$ cat config.mk
export PLATFORM = asap7
export DESIGN_NAME = cpu
export DESIGN_NICKNAME = d
export VERILOG_FILES = /design/src/rtl/cpu.sv
export SDC_FILE = /design/constraint.sdc
export NUM_CORES = 1
export LEC_CHECK = 0
export ABC_CLOCK_PERIOD_IN_PS = 640
export BUFFER_PORTS_ARGS = -buffer_cell BUFx2_ASAP7_75t_R
export CORE_UTILIZATION = 40
export CORNER = BC
export CTS_BUF_LIST = BUFx16f_ASAP7_75t_R
export DETAILED_ROUTE_END_ITERATION = 8
export PLACE_DENSITY = 0.6
export SYNTH_ARGS = -nofsm -noshare
export SYNTH_HDL_FRONTEND = slang
export SYNTH_SLANG_ARGS = --single-unit
$ cat constraint.sdc
# times in ps, capacitances in fF
create_clock -name clk -period 640 [get_ports clk]
set_input_delay 32 -clock clk [delete_from_list [all_inputs] [get_ports clk]]
set_output_delay 32 -clock clk [all_outputs]
set_load 5 [all_outputs]
$ cat src/rtl/cpu.sv
// Multicycle 16-bit RISC core: instruction register, 8x16 register file, shifter/ALU datapath and controller FSM.
// Latency 2..6 edges from s to w; no backpressure, s is only honoured while w=1 and IR loads whenever load=1.

module cpu_shifter (
    input  logic [15:0] dat,
    input  logic [1:0]  sh,
    output logic [15:0] res
);
    always_comb begin
        case (sh)
            2'b01:   res = {dat[14:0], 1'b0};
            2'b10:   res = {1'b0, dat[15:1]};
            2'b11:   res = {dat[15], dat[15:1]};
            default: res = dat;
        endcase
    end
endmodule

module cpu_alu (
    input  logic [15:0] a,
    input  logic [15:0] b,
    input  logic [1:0]  op,
    output logic [15:0] res,
    output logic        n,
    output logic        v,
    output logic        z
);
    logic [15:0] diff;

    always_comb begin
        diff = a - b;
        case (op)
            2'b00:   res = a + b;
            2'b01:   res = diff;
            2'b10:   res = a & b;
            default: res = ~b;
        endcase
    end

    // Overflow is only meaningful for the subtract path used by CMP.
    assign n = res[15];
    assign z = (res == 16'd0);
    assign v = (a[15] ^ b[15]) & (diff[15] ^ a[15]);
endmodule

module cpu_regfile (
    input  logic        clk,
    input  logic        reset,
    input  logic        wr_vld,
    input  logic [2:0]  wr_idx,
    input  logic [15:0] wr_dat,
    input  logic [2:0]  rd_idx_a,
    input  logic [2:0]  rd_idx_b,
    output logic [15:0] rd_dat_a,
    output logic [15:0] rd_dat_b
);
    logic [15:0] regs [8];

    always_ff @(posedge clk or negedge reset) begin
        if (!reset) begin
            for (int i = 0; i < 8; i++) begin
                regs[i] <= '0;
            end
        end else if (wr_vld) begin
            regs[wr_idx] <= wr_dat;
        end
    end

    assign rd_dat_a = regs[rd_idx_a];
    assign rd_dat_b = regs[rd_idx_b];
endmodule

module cpu (
    input  logic        clk,
    input  logic        reset,
    input  logic        s,
    input  logic        load,
    input  logic [15:0] in,
    output logic [15:0] out,
    output logic        N,
    output logic        V,
    output logic        Z,
    output logic        w
);
    typedef struct packed {
        logic [2:0] opcode;
        logic [1:0] op;
        logic [2:0] rn;
        logic [2:0] rd;
        logic [1:0] sh;
        logic [2:0] rm;
    } instr_t;

    typedef enum logic [2:0] {
        S_WAIT,
        S_DECODE,
        S_GETA,
        S_GETB,
        S_ALU,
        S_WRITEREG,
        S_WRITEIMM
    } state_t;

    instr_t      ir;
    state_t      state;
    logic [15:0] a_q, b_q, c_q;
    logic        n_q, v_q, z_q;
    logic [15:0] b_sh, alu_res, rn_dat, rm_dat, imm_sx, wr_dat;
    logic [7:0]  imm8;
    logic        alu_n, alu_v, alu_z;
    logic        wr_vld;
    logic [2:0]  wr_idx;
    logic        is_mov_imm, is_mov_reg, is_mvn, is_cmp, is_alu3;

    always_ff @(posedge clk or negedge reset) begin
        if (!reset) begin
            ir <= '0;
        end else if (load) begin
            ir <= in;
        end
    end

    assign imm8   = {ir.rd, ir.sh, ir.rm};
    assign imm_sx = {{8{imm8[7]}}, imm8};

    assign is_mov_imm = (ir.opcode == 3'b110) && (ir.op == 2'b10);
    assign is_mov_reg = (ir.opcode == 3'b110) && (ir.op == 2'b00);
    assign is_mvn     = (ir.opcode == 3'b101) && (ir.op == 2'b11);
    assign is_cmp     = (ir.opcode == 3'b101) && (ir.op == 2'b01);
    assign is_alu3    = (ir.opcode == 3'b101) && (ir.op != 2'b11);

    // The immediate path writes Rn; every ALU result goes to Rd via C.
    assign wr_vld = (state == S_WRITEREG) || (state == S_WRITEIMM);
    assign wr_idx = (state == S_WRITEIMM) ? ir.rn : ir.rd;
    assign wr_dat = (state == S_WRITEIMM) ? imm_sx : c_q;

    cpu_regfile u_regfile (
        .clk      (clk),
        .reset    (reset),
        .wr_vld   (wr_vld),
        .wr_idx   (wr_idx),
        .wr_dat   (wr_dat),
        .rd_idx_a (ir.rn),
        .rd_idx_b (ir.rm),
        .rd_dat_a (rn_dat),
        .rd_dat_b (rm_dat)
    );

    cpu_shifter u_shifter (
        .dat (b_q),
        .sh  (ir.sh),
        .res (b_sh)
    );

    // MOV reg shares the ADD path (op=00) with A forced to zero in GETB.
    cpu_alu u_alu (
        .a   (a_q),
        .b   (b_sh),
        .op  (ir.op),
        .res (alu_res),
        .n   (alu_n),
        .v   (alu_v),
        .z   (alu_z)
    );

    always_ff @(posedge clk or negedge reset) begin
        if (!reset) begin
            state <= S_WAIT;
            w     <= 1'b1;
            a_q   <= '0;
            b_q   <= '0;
            c_q   <= '0;
            n_q   <= 1'b0;
            v_q   <= 1'b0;
            z_q   <= 1'b0;
        end else begin
            case (state)
                S_WAIT: begin
                    if (s) begin
                        state <= S_DECODE;
                        w     <= 1'b0;
                    end
                end
                S_DECODE: begin
                    if (is_mov_imm) begin
                        state <= S_WRITEIMM;
                    end else if (is_mov_reg || is_mvn) begin
                        state <= S_GETB;
                    end else if (is_alu3) begin
                        state <= S_GETA;
                    end else begin
                        state <= S_WAIT;
                        w     <= 1'b1;
                    end
                end
                S_GETA: begin
                    a_q   <= rn_dat;
                    state <= S_GETB;
                end
                S_GETB: begin
                    b_q <= rm_dat;
                    if (is_mov_reg) begin
                        a_q <= '0;
                    end
                    state <= S_ALU;
                end
                S_ALU: begin
                    c_q <= alu_res;
                    if (is_cmp) begin
                        n_q   <= alu_n;
                        v_q   <= alu_v;
                        z_q   <= alu_z;
                        state <= S_WAIT;
                        w     <= 1'b1;
                    end else begin
                        state <= S_WRITEREG;
                    end
                end
                default: begin
                    state <= S_WAIT;
                    w     <= 1'b1;
                end
            endcase
        end
    end

    assign out = c_q;
    assign N   = n_q;
    assign V   = v_q;
    assign Z   = z_q;
endmodule

* Word-level counts from Yosys, hierarchy flattened *
Cells that the tools add are included.

cells by class
  reductions and logical operators = 16
  $lt $le $gt $ge = 4
  mux-type cells = 27
  bitwise gates (word level) = 9
  add/sub/neg operators = 2
  eq/ne operators = 21

operator list
  kind                                                      count
  bitwise mux 128 bit                                       1
  2-to-1 mux 16 bit                                         7
  binary-select mux 16 bit (select 3 bit)                   2
  case mux 16 bit (3 select lines)                          2
  demux 16 bit (select 3 bit)                               1
  case mux 16 bit (2 select lines)                          1
  adder 16 bit                                              1
  bitwise AND 16 bit                                        1
  logical NOT 16 bit                                        1
  NOT 16 bit                                                1
  subtractor 16 bit                                         1
  equality test 3 bit, second input constant                5
  case mux 3 bit (5 select lines)                           1
  inequality test 2 bit, second input constant              7
  greater-or-equal comparator 4 bit, second input constant  3
  2-to-1 mux 3 bit                                          4
  NOT 3 -> 4 bit                                            3
  equality test 2 bit, second input constant                4
  equality test 3 x 2 -> 1 bit, second input constant       2
  logical AND 1 bit                                         6
  AND reduction 6 bit                                       1
  2-to-1 mux 1 bit                                          5
  equality test 2 x 1 -> 1 bit, second input constant       2
  < comparator 4 x 1 -> 1 bit, second input constant        1
  other kinds (12)                                          16

storage, ports and cells
  output and inout bits = 20
  bits in registers = 199
  bits of input ports = 20

* Logic depth before layout (Yosys ltp) *
Gate-level depths: netlist of the first run.

  depth in word-level cells = 8
  mapped depth = 18
  mapped depth without buffers = 17

* Cells and area by module *
A second synthesis of the first run with hierarchy kept.

second synthesis, totals
  cells, all modules = 1633
  area, all modules = 209.631 µm²

by module, submodules not included
  module       seq. area each (µm²)  cells an instance  instances  area an instance (µm²)
  cpu_regfile  48.522                852                1          114.876
  cpu          26.915                340                1          49.645
  cpu_alu      0.000                 375                1          39.176
  cpu_shifter  0.000                 66                 1          5.934

* Least setup slack after synthesis of the first run *
Ideal clock, no wire load.

  kind = register to register
  from = register ir (netlist bit imm8[4])
  to = register z_q (netlist: Z)
  arrival = 432.6 ps
  slack = 192.4 ps
  data required time = 625.0 ps
  stages on the path, launching flop included = 19
  clock period less this slack = 447.6 ps
  cell sequence = DFFASRHQNx1 -> BUFx6f -> BUFx3 -> BUFx2 -> AOI21x1 -> FAx1 -> INVx1 -> FAx1 -> AND2x2 -> OA211x2 -> OA22x2 -> OA211x2 -> AO221x1 -> AO31x2 -> AOI211x1 -> XNOR2x2 -> AOI211x1 -> OA31x2 -> AO32x1

on the way
  cells in the longest elaborated chain, start to end = 5
  elaborated cells on any way between the ends = 10
  those cells by class = add/sub (2); eq/ne (3); mux (2); bitwise (2); reduce/logical (1)

ends and longest elaborated chain
  item                                                                 RTL line  text
  start: declaration                                                   104       instr_t ir;
  start signal: assignment                                             119       ir <= in;
  equality test 2 bit or equality test 2 x 1 -> 1 bit (tied branches)  10        case (sh)
  case mux 16 bit (3 select lines) *                                   10
  subtractor 16 bit, or another cell as far along                      31        diff = a - b;
  case mux 16 bit (3 select lines) *                                   32        case (op)
  logical NOT 16 bit *                                                 42        assign z = (res == 16'd0);
  end signal: assignment                                               212       z_q <= alu_z;
  end: declaration                                                     107       logic n_q, v_q, z_q;

Every way passes the cells marked *; elsewhere a longest branch is shown, timed or not.
A chain may end at the register's enable or synchronous reset.

* Worst setup path in the final report of the first run *
Ends and elaborated chain as after synthesis.

==> impl_metrics.xml, run 1 <==
<?xml version="1.0" encoding="UTF-8"?>
<metrics>
  <group name="outcome">
    <metric name="result_of_the_run" unit="">complete, but fails checks</metric>
    <metric name="violations" unit="">max-slew violations</metric>
  </group>
  <group name="routing">
    <metric name="drt-vias-per-instance" unit="">7.98</metric>
    <metric name="detail_route.iter0.violations" unit="">460</metric>
    <metric name="drc" unit="">0</metric>
    <metric name="number_of_vias_after_detailed_routing" unit="">16200</metric>
    <metric name="wirelength" unit="um">5390</metric>
    <metric name="detailroute.wirelength.m3" unit="um">2640</metric>
    <metric name="m4RoutedLength" unit="um">481</metric>
    <metric name="avgRoutedWirePerCell" unit="um">2.66</metric>
    <metric name="detail-route-antenna-nets" unit="">0</metric>
    <metric name="m2_wire_length" unit="um">2180</metric>
    <metric name="first_pass_iteration_count_of_the_detailed_router" unit="">4</metric>
  </group>
  <group name="synthesis">
    <metric name="synth-seq-area-share" unit="%">35.8</metric>
    <metric name="netlist.top_cell.by_area" unit="">DFFASRHQNx1_ASAP7_75t_R</metric>
    <metric name="synth_area" unit="um2">211</metric>
    <metric name="ys_warn_count" unit="">1</metric>
    <metric name="post_synth_num_cell_types" unit="">47</metric>
    <metric name="post-synth-top-area-fraction" unit="%">35.8</metric>
    <metric name="synthArstFlopShare" unit="%">100</metric>
    <metric name="ys_seq_elements" unit="">199</metric>
    <metric name="syn_area_per_cell" unit="um2">0.128</metric>
    <metric name="synthTopCellsByArea" unit="">DFFASRHQNx1_ASAP7_75t_R (36%), NAND2x1_ASAP7_75t_R (9.2%), OA211x2_ASAP7_75t_R (8.4%)</metric>
    <metric name="yosys_most_used_dff" unit="">DFFASRHQNx1_ASAP7_75t_R</metric>
    <metric name="synth_cells" unit="">1652</metric>
  </group>
  <group name="clock_tree">
    <metric name="ctsLongestPathBuffers" unit="">2</metric>
    <metric name="tritoncts.num_buffers" unit="">17</metric>
    <metric name="cts.clk_slew.worst_paths" unit="ps">11</metric>
    <metric name="ctsHtreeMaxLevel" unit="">4</metric>
    <metric name="cts_tree" unit="">built</metric>
    <metric name="cts.sink_count" unit="">199</metric>
    <metric name="cts_post_setup_buffers_inserted" unit="">0</metric>
    <metric name="worstSkewPairLatency" unit="ps">54</metric>
    <metric name="root_buffer" unit="">BUFx16f_ASAP7_75t_R</metric>
  </group>
  <group name="die">
    <metric name="floorplan.die.height" unit="um">25.0</metric>
    <metric name="die_x" unit="um">25.0</metric>
    <metric name="fp.coreArea" unit="um2">519</metric>
    <metric name="row_count" unit="">84</metric>
    <metric name="floorplan.initialDensity" unit="%">40.6</metric>
    <metric name="die_area" unit="um2">623</metric>
    <metric name="io-pin-count" unit="">40</metric>
  </group>
  <group name="global_routing">
    <metric name="via_count_of_the_first_global_routing_pass" unit="">13800</metric>
    <metric name="grt_usage" unit="%">10.5</metric>
    <metric name="global_route.overflow_total" unit="">0</metric>
    <metric name="wire_length_of_the_first_global_routing_pass" unit="um">8020</metric>
    <metric name="grt_max_degree" unit="">131</metric>
  </group>
  <group name="final_layout">
    <metric name="mostFrequentLayoutCell" unit="">NAND2x1_ASAP7_75t_R</metric>
    <metric name="final.fill_count" unit="">2639</metric>
    <metric name="diodes" unit="">0</metric>
    <metric name="final_net_count" unit="">1866</metric>
    <metric name="layout-area-overhead-vs-synth" unit="%">9.30</metric>
    <metric name="most-common-layout-cells" unit="">NAND2x1_ASAP7_75t_R (222), DFFASRHQNx1_ASAP7_75t_R (199), TIEHIx1_ASAP7_75t_R (199)</metric>
    <metric name="drive_above_1_share" unit="%">26.8</metric>
    <metric name="post-route-util" unit="%">44.4</metric>
  </group>
  <group name="power_and_ir_drop">
    <metric name="share_comb_of_total_power" unit="%">54.2</metric>
    <metric name="power.static_leakage" unit="uW">0.124</metric>
    <metric name="netSwitchingFraction" unit="%">42.7</metric>
    <metric name="cellInternalPower" unit="uW">1620</metric>
    <metric name="powerDensity" unit="nW/um2">12300</metric>
    <metric name="worst_ir_drop_vdd" unit="uV">3000</metric>
    <metric name="power.net_switching" unit="uW">1210</metric>
    <metric name="clock_power_share" unit="%">16.9</metric>
    <metric name="seq_pwr_share" unit="%">28.9</metric>
  </group>
  <group name="setup_path">
    <metric name="worst_path_max_delay_cell" unit="">DFFASRHQNx1_ASAP7_75t_R</metric>
    <metric name="timing.critical_path.to_type" unit="">flip-flop</metric>
    <metric name="worst_setup_path_endpoint" unit="">Z$_DFFE_PN0P_</metric>
    <metric name="critPathLaunchType" unit="">flip-flop</metric>
    <metric name="crit_buf_inv" unit="">1</metric>
    <metric name="critical_path_required_time" unit="ps">677</metric>
    <metric name="crit_chain" unit="">NOR2x1 &gt; AO31x2 &gt; NAND2x1 &gt; FAx1 &gt; INVx1 &gt; FAx1 &gt; AND2x2 &gt; OA211x2 &gt; OA22x2 &gt; OA211x2 &gt; AO221x1 &gt; AO31x2 &gt; AOI211x1 &gt; XNOR2x2 &gt; AOI211x1 &gt; OA31x2 &gt; AO32x1</metric>
    <metric name="regToRegSetupSlack" unit="ps">149</metric>
    <metric name="crit_fanout" unit="">19</metric>
    <metric name="crit_cells" unit="">17</metric>
    <metric name="critical_path.reg2reg.endpoint" unit="">Z$_DFFE_PN0P_</metric>
    <metric name="criticalPathCategory" unit="">flip-flop to flip-flop</metric>
    <metric name="worst_path_dominant_cell_family" unit="">compound AO/OA/AOI/OAI gates</metric>
    <metric name="cp_slowest_stage_delay" unit="ps">86</metric>
    <metric name="arrival" unit="ps">528</metric>
    <metric name="r2r_cells" unit="">17</metric>
    <metric name="critical_path.reg2reg.startpoint" unit="">imm8[4]$_DFFE_PN0P_</metric>
    <metric name="critPathLaunch" unit="">imm8[4]$_DFFE_PN0P_</metric>
  </group>
  <group name="sta">
    <metric name="max_freq" unit="GHz">2.04</metric>
    <metric name="finalSetupViolations" unit="">0</metric>
    <metric name="grt_setup_unrepaired" unit="">false</metric>
    <metric name="slew_viol_final" unit="">42</metric>
    <metric name="final_hold_viol_count" unit="">0</metric>
    <metric name="finalCritPeriodShare" unit="%">76.6</metric>
    <metric name="timing.setup.tns" unit="ps">0</metric>
    <metric name="finalWorstPathRequiredPeriod" unit="ps">491</metric>
    <metric name="max_slew_margin" unit="%">-13.0</metric>
    <metric name="worst_clock_skew" unit="ps">9.08</metric>
    <metric name="worst_margin_pin_slew" unit="ps">362</metric>
  </group>
  <group name="placed_design">
    <metric name="numPortBuffers" unit="">39</metric>
    <metric name="globalplace.congestion" unit="">0.574</metric>
    <metric name="place_hpwl" unit="um">3720</metric>
  </group>
  <group name="run">
    <metric name="drv_cap" unit="">0</metric>
  </group>
  <group name="hold_path">
    <metric name="worstHoldPathType" unit="">input port to flip-flop</metric>
  </group>
</metrics>
==> flip-flops by register name, summed over array words and instances (netlist names) <==
name / count
u_regfile.regs: 128
a_q: 16
b_q: 16
out: 16
imm8: 8
ir: 8
state: 3
N: 1
V: 1
Z: 1
w: 1
==> repair_timing <==
action                                 CTS  global route
gates resized for setup                  0             0
endpoints found under the hold margin   44             1
hold buffers                            32             1
==> power groups by stage <==
stage / sequential (uW) / clock (uW) / combinational, uW
floorplan: 776 / 0 / 1360
global placement: 821 / 0 / 1500
detailed placement: 821 / 0 / 1510
CTS: 814 / 481 / 1520
global route: 827 / 497 / 1590
finish: 816 / 477 / 1530
==> cell usage after synthesis (13+ instances only) <==
library cell,count
OAI21x1_ASAP7_75t_R,17
INVx1_ASAP7_75t_R,146
AO221x1_ASAP7_75t_R,13
AOI21x1_ASAP7_75t_R,21
DFFASRHQNx1_ASAP7_75t_R,199
BUFx2_ASAP7_75t_R,105
AND3x1_ASAP7_75t_R,55
XNOR2x2_ASAP7_75t_R,18
AND2x2_ASAP7_75t_R,44
AO32x1_ASAP7_75t_R,19
OA211x2_ASAP7_75t_R,152
NOR2x1_ASAP7_75t_R,154
AO21x1_ASAP7_75t_R,165
NAND2x1_ASAP7_75t_R,222
OR3x1_ASAP7_75t_R,108
OA21x2_ASAP7_75t_R,91
MAJx2_ASAP7_75t_R,13
OR2x2_ASAP7_75t_R,22
==> cell families after synthesis <==
family / share of synthesized area [%]
other: 0.0207
AND/OR/NAND/NOR: 26.4
buffers and inverters: 7.36
AO/OA/AOI/OAI: 27.6
XOR/XNOR: 1.67
adder cells (fa/ha/maj): 1.10
flip-flops: 35.8
==> worst min-delay path by stage <==
stage                       startpoint                    to  slack [ps]  depth (start not counted)
finish                               s  state[0]$_DFFE_PN0P_           7                          2
global route                         s  state[0]$_DFFE_PN0P_           4                          2
CTS                              reset    a_q[3]$_DFFE_PN0P_         0.6                          2
detailed placement  out[0]$_DFFE_PN0P_    out[0]$_DFFE_PN0P_          44                          1
global placement    out[0]$_DFFE_PN0P_    out[0]$_DFFE_PN0P_          45                          1
floorplan                        reset         w$_DFFE_PN1P_           6                          0
==> worst register-to-register path, stage by stage (launching register included) <==
cell and delay [ps]:
DFFASRHQNx1_ASAP7_75t_R 86, NOR2x1_ASAP7_75t_R 25, AO31x2_ASAP7_75t_R 27, NAND2x1_ASAP7_75t_R 16, FAx1_ASAP7_75t_R 24, INVx1_ASAP7_75t_R 20
FAx1_ASAP7_75t_R 30, AND2x2_ASAP7_75t_R 24, OA211x2_ASAP7_75t_R 27, OA22x2_ASAP7_75t_R 20, OA211x2_ASAP7_75t_R 23, AO221x1_ASAP7_75t_R 29
AO31x2_ASAP7_75t_R 19, AOI211x1_ASAP7_75t_R 19, XNOR2x2_ASAP7_75t_R 30, AOI211x1_ASAP7_75t_R 12, OA31x2_ASAP7_75t_R 28, AO32x1_ASAP7_75t_R 21
==> through the flow <==
step,area (um2),worst slack (ps),std cells,hold WS [ps],total power (uW)
after floorplan,220,192,1850,6.21,2140
final,230,149,2024,6.94,2820
after global routing,230,133,2024,4.30,2910
after detailed placement,220,150,1959,43.8,2330
after global placement,220,155,1959,44.6,2320
after CTS,230,148,2023,0.601,2820
==> final cells by class <==
class | count | area (um2) | area share (%)
clock inverter | 15 | 2.48 | 1.08
multi-input combinational | 1187 | 120 | 52.0
inverter | 148 | 6.52 | 2.83
sequential | 199 | 75.4 | 32.7
tap | 168 | 4.90 | 2.13
tie | 199 | 8.70 | 3.78
clock buffer | 17 | 5.45 | 2.37
timing repair buffer | 91 | 7.12 | 3.09
==> metal layers <==
| metal | up-vias | GRT usage [%] | share of wire (%) |
|---|---|---|---|
| M1 | 5884 | - | - |
| M4 | 70 | 2.35 | 8.9 |
| M2 | 9270 | 26.2 | 41 |
| M3 | 927 | 20.8 | 49 |
| M5 | 0 | 1.95 | 1.5 |
| M7 | - | 0 | 0 |
| M6 | 0 | 0 | 0 |
(Power assumes the default switching activity.)
==> run 2: changes to the inputs <==
==> config.mk (replaced) <==
export PLATFORM = asap7
export DESIGN_NAME = cpu
export DESIGN_NICKNAME = d
export VERILOG_FILES = /design/src/rtl/cpu.sv
export SDC_FILE = /design/constraint.sdc
export NUM_CORES = 1
export LEC_CHECK = 0
export ABC_CLOCK_PERIOD_IN_PS = 390
export BUFFER_PORTS_ARGS = -buffer_cell BUFx2_ASAP7_75t_R
export CORE_UTILIZATION = 40
export CORNER = BC
export CTS_BUF_LIST = BUFx16f_ASAP7_75t_R
export DETAILED_ROUTE_END_ITERATION = 8
export PLACE_DENSITY = 0.63
export SYNTH_ARGS = -nofsm -noshare
export SYNTH_HDL_FRONTEND = slang
export SYNTH_SLANG_ARGS = --single-unit
==> constraint.sdc (replaced) <==
# times in ps, capacitances in fF
create_clock -name clk -period 390 [get_ports clk]
set_input_delay 19.5 -clock clk [delete_from_list [all_inputs] [get_ports clk]]
set_output_delay 19.5 -clock clk [all_outputs]
set_load 5 [all_outputs]
==> impl_metrics.xml, run 2 (synthesized netlist as in run 1, its figures left out) <==
<?xml version="1.0" encoding="UTF-8"?>
<metrics>
  <group name="final_layout">
    <metric name="post-route-cell-area" unit="um2">238</metric>
    <metric name="largest_register_ffs" unit="">128</metric>
    <metric name="final_net_count" unit="">1962</metric>
    <metric name="drive_above_1_share" unit="%">30.4</metric>
    <metric name="max_flop_register" unit="">u_regfile.regs</metric>
    <metric name="mostFrequentLayoutCell" unit="">NAND2x1_ASAP7_75t_R</metric>
    <metric name="most-common-layout-cells" unit="">NAND2x1_ASAP7_75t_R (221), DFFASRHQNx1_ASAP7_75t_R (199), TIEHIx1_ASAP7_75t_R (199)</metric>
    <metric name="post-route-util" unit="%">45.9</metric>
    <metric name="layout-area-overhead-vs-synth" unit="%">13.0</metric>
    <metric name="diodes" unit="">0</metric>
  </group>
  <group name="placed_design">
    <metric name="numPortBuffers" unit="">39</metric>
    <metric name="place_hpwl" unit="um">3780</metric>
    <metric name="pre_cts_worst_setup_slack" unit="ps">-20.9</metric>
    <metric name="placed_cell_area" unit="um2">227</metric>
    <metric name="globalplace.congestion" unit="">0.591</metric>
  </group>
  <group name="clock_tree">
    <metric name="cts.sink_count" unit="">199</metric>
    <metric name="cts.clk_slew.worst_paths" unit="ps">11</metric>
    <metric name="worstSkewPairLatency" unit="ps">52</metric>
    <metric name="ctsLongestPathBuffers" unit="">2</metric>
    <metric name="cts_tree" unit="">built</metric>
    <metric name="root_buffer" unit="">BUFx16f_ASAP7_75t_R</metric>
    <metric name="ctsHtreeMaxLevel" unit="">4</metric>
    <metric name="tritoncts.num_buffers" unit="">17</metric>
  </group>
  <group name="global_routing">
    <metric name="via_count_of_the_first_global_routing_pass" unit="">14400</metric>
    <metric name="grt_max_degree" unit="">69</metric>
    <metric name="grt_usage" unit="%">10.6</metric>
    <metric name="global_route.overflow_total" unit="">0</metric>
    <metric name="wire_length_of_the_first_global_routing_pass" unit="um">8130</metric>
  </group>
  <group name="sta">
    <metric name="final.setup.worst_slack" unit="ps">-22.4</metric>
    <metric name="grt_setup_unrepaired" unit="">true</metric>
    <metric name="max_slew_margin" unit="%">45.6</metric>
    <metric name="finalCritPeriodShare" unit="%">106</metric>
    <metric name="final_hold_viol_count" unit="">0</metric>
    <metric name="max_freq" unit="GHz">2.42</metric>
    <metric name="worst_clock_skew" unit="ps">9.67</metric>
    <metric name="worst_margin_pin_slew" unit="ps">174</metric>
    <metric name="finalWorstPathRequiredPeriod" unit="ps">412</metric>
    <metric name="slew_viol_final" unit="">0</metric>
    <metric name="timing.setup.tns" unit="ps">-62.3</metric>
    <metric name="finalSetupViolations" unit="">4</metric>
  </group>
  <group name="setup_path">
    <metric name="critPathLaunchType" unit="">flip-flop</metric>
    <metric name="critical_path_required_time" unit="ps">425</metric>
    <metric name="criticalPathCategory" unit="">flip-flop to flip-flop</metric>
    <metric name="timing.critical_path.to_type" unit="">flip-flop</metric>
    <metric name="critical_path.reg2reg.endpoint" unit="">out[13]$_DFFE_PN0P_</metric>
    <metric name="regToRegSetupSlack" unit="ps">-22</metric>
    <metric name="crit_fanout" unit="">5</metric>
    <metric name="critical_path.reg2reg.startpoint" unit="">imm8[3]$_DFFE_PN0P_</metric>
    <metric name="arrival" unit="ps">447</metric>
    <metric name="r2r_cells" unit="">18</metric>
  </group>
  <group name="hold_path">
    <metric name="hold_depth" unit="">4</metric>
    <metric name="worstHoldPathType" unit="">input port to flip-flop</metric>
    <metric name="worst_hold_path.endpoint" unit="">imm8[2]$_DFFE_PN0P_</metric>
    <metric name="worst_hold_launch" unit="">in[2]</metric>
  </group>
  <group name="die">
    <metric name="floorplan.die.height" unit="um">25.0</metric>
    <metric name="die_area" unit="um2">623</metric>
    <metric name="fp.coreArea" unit="um2">519</metric>
    <metric name="io-pin-count" unit="">40</metric>
    <metric name="row_count" unit="">84</metric>
    <metric name="die_x" unit="um">25.0</metric>
    <metric name="floorplan.initialDensity" unit="%">40.6</metric>
  </group>
  <group name="outcome">
    <metric name="violations" unit="">negative setup slack</metric>
    <metric name="result_of_the_run" unit="">complete, but fails checks</metric>
  </group>
  <group name="run">
    <metric name="drv_cap" unit="">0</metric>
  </group>
  <group name="routing">
    <metric name="number_of_vias_after_detailed_routing" unit="">16700</metric>
    <metric name="first_pass_iteration_count_of_the_detailed_router" unit="">4</metric>
    <metric name="detail-route-antenna-nets" unit="">0</metric>
    <metric name="avgRoutedWirePerCell" unit="um">2.57</metric>
    <metric name="drc" unit="">0</metric>
    <metric name="drt-vias-per-instance" unit="">7.91</metric>
    <metric name="detail_route.iter0.violations" unit="">560</metric>
    <metric name="wirelength" unit="um">5430</metric>
  </group>
  <group name="power_and_ir_drop">
    <metric name="worst_ir_drop_vdd" unit="uV">5950</metric>
    <metric name="power.static_leakage" unit="uW">0.131</metric>
    <metric name="powerDensity" unit="nW/um2">20100</metric>
  </group>
</metrics>
## run 2: cell count changes in the layout (fill, tap and decap cells not counted), moves of 2 or more
| cell | previous run | this run |
|---|---|---|
| AO221x2_ASAP7_75t_R | 1 | 3 |
| AO221x1_ASAP7_75t_R | 13 | 11 |
| INVx3_ASAP7_75t_R | 1 | 3 |
| BUFx2_ASAP7_75t_R | 71 | 89 |
| BUFx6f_ASAP7_75t_R | 3 | 10 |
| BUFx3_ASAP7_75t_R | 16 | 85 |
| CKINVDCx6p67_ASAP7_75t_R | 3 | 1 |
## run 2: layer usage
layer  vias to the layer above  global-route usage [%]  routed length, um
M1                        6073                       -                  -
M2                        9495                    25.9               2090
M3                        1087                    21.0               2660
M4                          87                    2.71                578
M5                           0                    2.03                 98
M6                           0                       0                  0
M7                           -                       0                  0
## run 2: area by class of cell
type                            instances  area [um2]
Inverter                              148        6.52
Fill cell                            2635         281
Sequential cell                       199        75.4
Tap cell                              168        4.90
Tie cell                              199        8.70
Timing Repair Buffer                  187        15.9
Clock buffer                           17        5.45
Clock inverter                         11        1.36
Multi-Input combinational cell       1187         120
## run 2: timing repair
item                                    CTS  global route
hold buffers                             51             0
cloned                                    0             0
setup buffers                             1             8
endpoints found under the hold margin    56             0
gates resized for setup                   2             5
pin swaps                                 2            11
endpoints found under the setup margin    4             9
## run 2: where the power goes
part | switching [uW] | internal (uW) | leakage, uW | total (uW)
clock | 327 | 415 | 0.00623 | 742
combinational | 1350 | 1360 | 0.103 | 2710
sequential | 315 | 1010 | 0.0214 | 1320
total | 1990 | 2790 | 0.131 | 4780
## run 2: how the worst max path moves through the flow
stage | start | to | slack [ps]
5_1_grt | imm8[3]$_DFFE_PN0P_ | out[13]$_DFFE_PN0P_ | -34
6_report | imm8[3]$_DFFE_PN0P_ | out[13]$_DFFE_PN0P_ | -22
2_1_floorplan | imm8[3]$_DFFE_PN0P_ | Z$_DFFE_PN0P_ | -46
3_3_place_gp | imm8[3]$_DFFE_PN0P_ | out[13]$_DFFE_PN0P_ | -18
4_1_cts | imm8[3]$_DFFE_PN0P_ | Z$_DFFE_PN0P_ | -14
3_5_place_dp | imm8[3]$_DFFE_PN0P_ | out[13]$_DFFE_PN0P_ | -21
## run 2: metrics by stage
step	cells	hold slack [ps]	power [uW]
detailed placement	2029	30.3	3980
floorplan	1850	-6.29	3520
finish	2116	6.32	4780
CTS	2109	0.410	4740
global placement	2029	28.7	3960
global route	2116	2.99	4930
## run 2: critical path: stages, from the launching register on
cell and delay (ps):
DFFASRHQNx1_ASAP7_75t_R 52, BUFx6f_ASAP7_75t_R 20, AO21x1_ASAP7_75t_R 18, AOI21x1_ASAP7_75t_R 15, FAx1_ASAP7_75t_R 19, INVx1_ASAP7_75t_R 15, FAx1_ASAP7_75t_R 18, AND2x2_ASAP7_75t_R 20
OA211x2_ASAP7_75t_R 24, OA22x2_ASAP7_75t_R 20, OA211x2_ASAP7_75t_R 23, AO221x2_ASAP7_75t_R 30, AO31x2_ASAP7_75t_R 19, AO221x1_ASAP7_75t_R 23, XOR2x2_ASAP7_75t_R 25, AOI221x1_ASAP7_75t_R 14
BUFx3_ASAP7_75t_R 19, NAND2x1_ASAP7_75t_R 7, OA21x2_ASAP7_75t_R 17
==> run 3: changes to the inputs <==
--- a/config.mk
+++ b/config.mk
@@ -5,6 +5,7 @@
 export SDC_FILE = /design/constraint.sdc
 export NUM_CORES = 1
 export LEC_CHECK = 0
+export ABC_AREA = 1
 export ABC_CLOCK_PERIOD_IN_PS = 390
 export BUFFER_PORTS_ARGS = -buffer_cell BUFx2_ASAP7_75t_R
 export CORE_UTILIZATION = 40
==> impl_metrics.xml, run 3 <==
<?xml version="1.0" encoding="UTF-8"?>
<metrics>
  <group name="synthesis">
    <metric name="netlist.top_cell.by_area" unit="">DFFASRHQNx1_ASAP7_75t_R</metric>
    <metric name="synth_cells" unit="">1639</metric>
    <metric name="post-synth-top-area-fraction" unit="%">36.7</metric>
    <metric name="post_synth_num_cell_types" unit="">35</metric>
    <metric name="synth-seq-area-share" unit="%">36.7</metric>
    <metric name="synthArstFlopShare" unit="%">100</metric>
    <metric name="synthTopCellsByCount" unit="">AO21x1_ASAP7_75t_R (488), NOR2x1_ASAP7_75t_R (237), DFFASRHQNx1_ASAP7_75t_R (199)</metric>
    <metric name="ys_seq_elements" unit="">199</metric>
    <metric name="yosys_most_used_dff" unit="">DFFASRHQNx1_ASAP7_75t_R</metric>
    <metric name="syn_area_per_cell" unit="um2">0.126</metric>
    <metric name="synthTopCellsByArea" unit="">DFFASRHQNx1_ASAP7_75t_R (37%), AO21x1_ASAP7_75t_R (21%), NOR2x1_ASAP7_75t_R (10%)</metric>
    <metric name="ys_warn_count" unit="">1</metric>
    <metric name="yosysMostFrequentCell" unit="">AO21x1_ASAP7_75t_R</metric>
    <metric name="synth_area" unit="um2">206</metric>
  </group>
  <group name="die">
    <metric name="die_x" unit="um">24.7</metric>
    <metric name="die_area" unit="um2">609</metric>
    <metric name="floorplan.initialDensity" unit="%">40.6</metric>
    <metric name="row_count" unit="">83</metric>
    <metric name="floorplan.die.height" unit="um">24.7</metric>
    <metric name="fp.coreArea" unit="um2">507</metric>
    <metric name="io-pin-count" unit="">40</metric>
  </group>
  <group name="clock_tree">
    <metric name="tritoncts.num_buffers" unit="">17</metric>
    <metric name="cts_tree" unit="">built</metric>
    <metric name="cts.clk_slew.worst_paths" unit="ps">12</metric>
    <metric name="ctsLongestPathBuffers" unit="">2</metric>
    <metric name="root_buffer" unit="">BUFx16f_ASAP7_75t_R</metric>
    <metric name="cts.sink_count" unit="">199</metric>
    <metric name="worstSkewPairLatency" unit="ps">54</metric>
    <metric name="ctsHtreeMaxLevel" unit="">4</metric>
  </group>
  <group name="routing">
    <metric name="detail-route-antenna-nets" unit="">0</metric>
    <metric name="drt-vias-per-instance" unit="">7.49</metric>
    <metric name="first_pass_iteration_count_of_the_detailed_router" unit="">4</metric>
    <metric name="avgRoutedWirePerCell" unit="um">2.46</metric>
    <metric name="drc" unit="">0</metric>
    <metric name="detail_route.iter0.violations" unit="">312</metric>
    <metric name="wirelength" unit="um">5090</metric>
    <metric name="number_of_vias_after_detailed_routing" unit="">15500</metric>
  </group>
  <group name="sta">
    <metric name="worst_margin_pin_slew" unit="ps">155</metric>
    <metric name="slew_viol_final" unit="">0</metric>
    <metric name="finalSetupViolations" unit="">0</metric>
    <metric name="final.setup.worst_slack" unit="ps">22.4</metric>
    <metric name="worst_clock_skew" unit="ps">9.25</metric>
    <metric name="grt_setup_unrepaired" unit="">false</metric>
    <metric name="finalCritPeriodShare" unit="%">94.2</metric>
    <metric name="final_hold_viol_count" unit="">0</metric>
    <metric name="timing.setup.tns" unit="ps">0</metric>
    <metric name="worst_hold_slack" unit="ps">1.94</metric>
    <metric name="max_freq" unit="GHz">2.72</metric>
    <metric name="finalWorstPathRequiredPeriod" unit="ps">368</metric>
    <metric name="max_slew_margin" unit="%">51.4</metric>
  </group>
  <group name="final_layout">
    <metric name="max_flop_register" unit="">u_regfile.regs</metric>
    <metric name="drive_above_1_share" unit="%">15.5</metric>
    <metric name="most-common-layout-cells" unit="">AO21x1_ASAP7_75t_R (488), NOR2x1_ASAP7_75t_R (237), DFFASRHQNx1_ASAP7_75t_R (199), TIEHIx1_ASAP7_75t_R (199), INVx1_ASAP7_75t_R (147)</metric>
    <metric name="final_cells" unit="">2070</metric>
    <metric name="layout-area-overhead-vs-synth" unit="%">11.3</metric>
    <metric name="largest_register_ffs" unit="">128</metric>
    <metric name="final_net_count" unit="">1916</metric>
    <metric name="mostFrequentLayoutCell" unit="">AO21x1_ASAP7_75t_R</metric>
    <metric name="diodes" unit="">0</metric>
  </group>
  <group name="setup_path">
    <metric name="regToRegSetupSlack" unit="ps">22</metric>
    <metric name="crit_fanout" unit="">3</metric>
    <metric name="critical_path_required_time" unit="ps">424</metric>
    <metric name="critPathLaunchType" unit="">flip-flop</metric>
    <metric name="timing.critical_path.to_type" unit="">flip-flop</metric>
    <metric name="arrival" unit="ps">402</metric>
    <metric name="criticalPathCategory" unit="">flip-flop to flip-flop</metric>
  </group>
  <group name="placed_design">
    <metric name="numPortBuffers" unit="">39</metric>
    <metric name="globalplace.congestion" unit="">0.572</metric>
    <metric name="place_hpwl" unit="um">3560</metric>
    <metric name="numPlacedInstances" unit="">1990</metric>
    <metric name="pre_cts_worst_setup_slack" unit="ps">22.0</metric>
  </group>
  <group name="power_and_ir_drop">
    <metric name="power.static_leakage" unit="uW">0.116</metric>
    <metric name="netSwitchingFraction" unit="%">46.2</metric>
    <metric name="cellInternalPower" unit="uW">2330</metric>
    <metric name="clock_power_share" unit="%">17.2</metric>
    <metric name="seq_pwr_share" unit="%">28.6</metric>
    <metric name="worst_ir_drop_vdd" unit="uV">5600</metric>
    <metric name="powerDensity" unit="nW/um2">18900</metric>
    <metric name="share_comb_of_total_power" unit="%">54.2</metric>
    <metric name="power.net_switching" unit="uW">2000</metric>
  </group>
  <group name="global_routing">
    <metric name="wire_length_of_the_first_global_routing_pass" unit="um">7800</metric>
    <metric name="global_route.overflow_total" unit="">0</metric>
    <metric name="via_count_of_the_first_global_routing_pass" unit="">13800</metric>
    <metric name="grt_max_degree" unit="">66</metric>
    <metric name="grt_usage" unit="%">10.3</metric>
  </group>
  <group name="outcome">
    <metric name="result_of_the_run" unit="">finished clean</metric>
  </group>
  <group name="run">
    <metric name="drv_cap" unit="">0</metric>
  </group>
  <group name="hold_path">
    <metric name="worstHoldPathType" unit="">input port to flip-flop</metric>
  </group>
</metrics>
## run 3: final timing paths
path	end	cells after the start	from
min reg2reg	a_q[12]$_DFFE_PN0P_	1	a_q[12]$_DFFE_PN0P_
min in group asynchronous	u_regfile.regs[107]$_DFFE_PN0P_	3	reset
max	Z$_DFFE_PN0P_	21	imm8[4]$_DFFE_PN0P_
max in group asynchronous	imm8[2]$_DFFE_PN0P_	4	reset
min	ir[14]$_DFFE_PN0P_	4	in[14]
max reg2reg	Z$_DFFE_PN0P_	21	imm8[4]$_DFFE_PN0P_
## run 3: cell type report
class,count,area (um2)
fill,2620,278
multi-input combinational,1182,115
sequential,199,75.4
timing repair buffer,136,10.9
tie,199,8.70
inverter,158,7.17
clock buffer,17,5.45
tap,166,4.84
clock inverter,13,1.22
## run 3: power by group through the flow
stage | Clock (uW) | Sequential (uW) | Combinational [uW]
floorplan | 0 | 1180 | 2080
global placement | 0 | 1240 | 2310
detailed placement | 0 | 1240 | 2330
CTS | 753 | 1230 | 2340
global route | 778 | 1250 | 2450
finish | 746 | 1240 | 2350
## run 3: layer usage
layer / GRT usage, % / part of all wire (%) / vias to the layer above / wire [um]
M4: 2.02 / 8.8 / 74 / 450
M5: 1.66 / 1.3 / 0 / 67
M7: 0 / 0 / - / 0
M3: 21.9 / 52 / 899 / 2640
M6: 0 / 0 / 0 / 0
M1: - / - / 5784 / -
M2: 24.1 / 38 / 8755 / 1930
## run 3: cell families (layout without fill, tap and decap cells)
family,Yosys count,after routing,synth area share [%]
flops,199,199,36.7
xor+xnor,12,12,0.943
other cells,1,199,0.0213
simple gates,473,473,21.9
fa+ha+maj,6,6,0.489
compound gates,691,691,32.7
buf+inv,257,324,7.25
## run 3: critical path, cell delays in order (launching register included)
cell	delay, ps
DFFASRHQNx1_ASAP7_75t_R	45
BUFx3_ASAP7_75t_R	19
NAND2x2_ASAP7_75t_R	8
NOR2x1_ASAP7_75t_R	14
NOR2x1_ASAP7_75t_R	9
INVx1_ASAP7_75t_R	14
NAND2x1_ASAP7_75t_R	13
FAx1_ASAP7_75t_R	26
INVx1_ASAP7_75t_R	17
FAx1_ASAP7_75t_R	29
INVx1_ASAP7_75t_R	18
AOI21x1_ASAP7_75t_R	17
AOI21x1_ASAP7_75t_R	13
OAI21x1_ASAP7_75t_R	20
NAND2x1_ASAP7_75t_R	13
INVx1_ASAP7_75t_R	11
NOR3x1_ASAP7_75t_R	10
OAI21x1_ASAP7_75t_R	11
NAND2x1_ASAP7_75t_R	11
NOR2x1_ASAP7_75t_R	10
NAND2x1_ASAP7_75t_R	8
OAI21x1_ASAP7_75t_R	10
## run 3: timing repair
action                                  in CTS  in global routing
endpoints found under the setup margin       0                  1
setup buffers                                0                  1
hold endpoints to repair                    66                  0
gates resized for setup                      0                  0
hold buffers                                49                  0
## run 3: per-stage QoR
step	cell area, um2	utilization (%)	power, uW
after detailed placement	219	43.1	3570
after global routing	229	45.2	4480
after floorplan	214	-	3270
after global placement	219	43.1	3550
final	229	45.2	4330
after CTS	229	45.2	4330
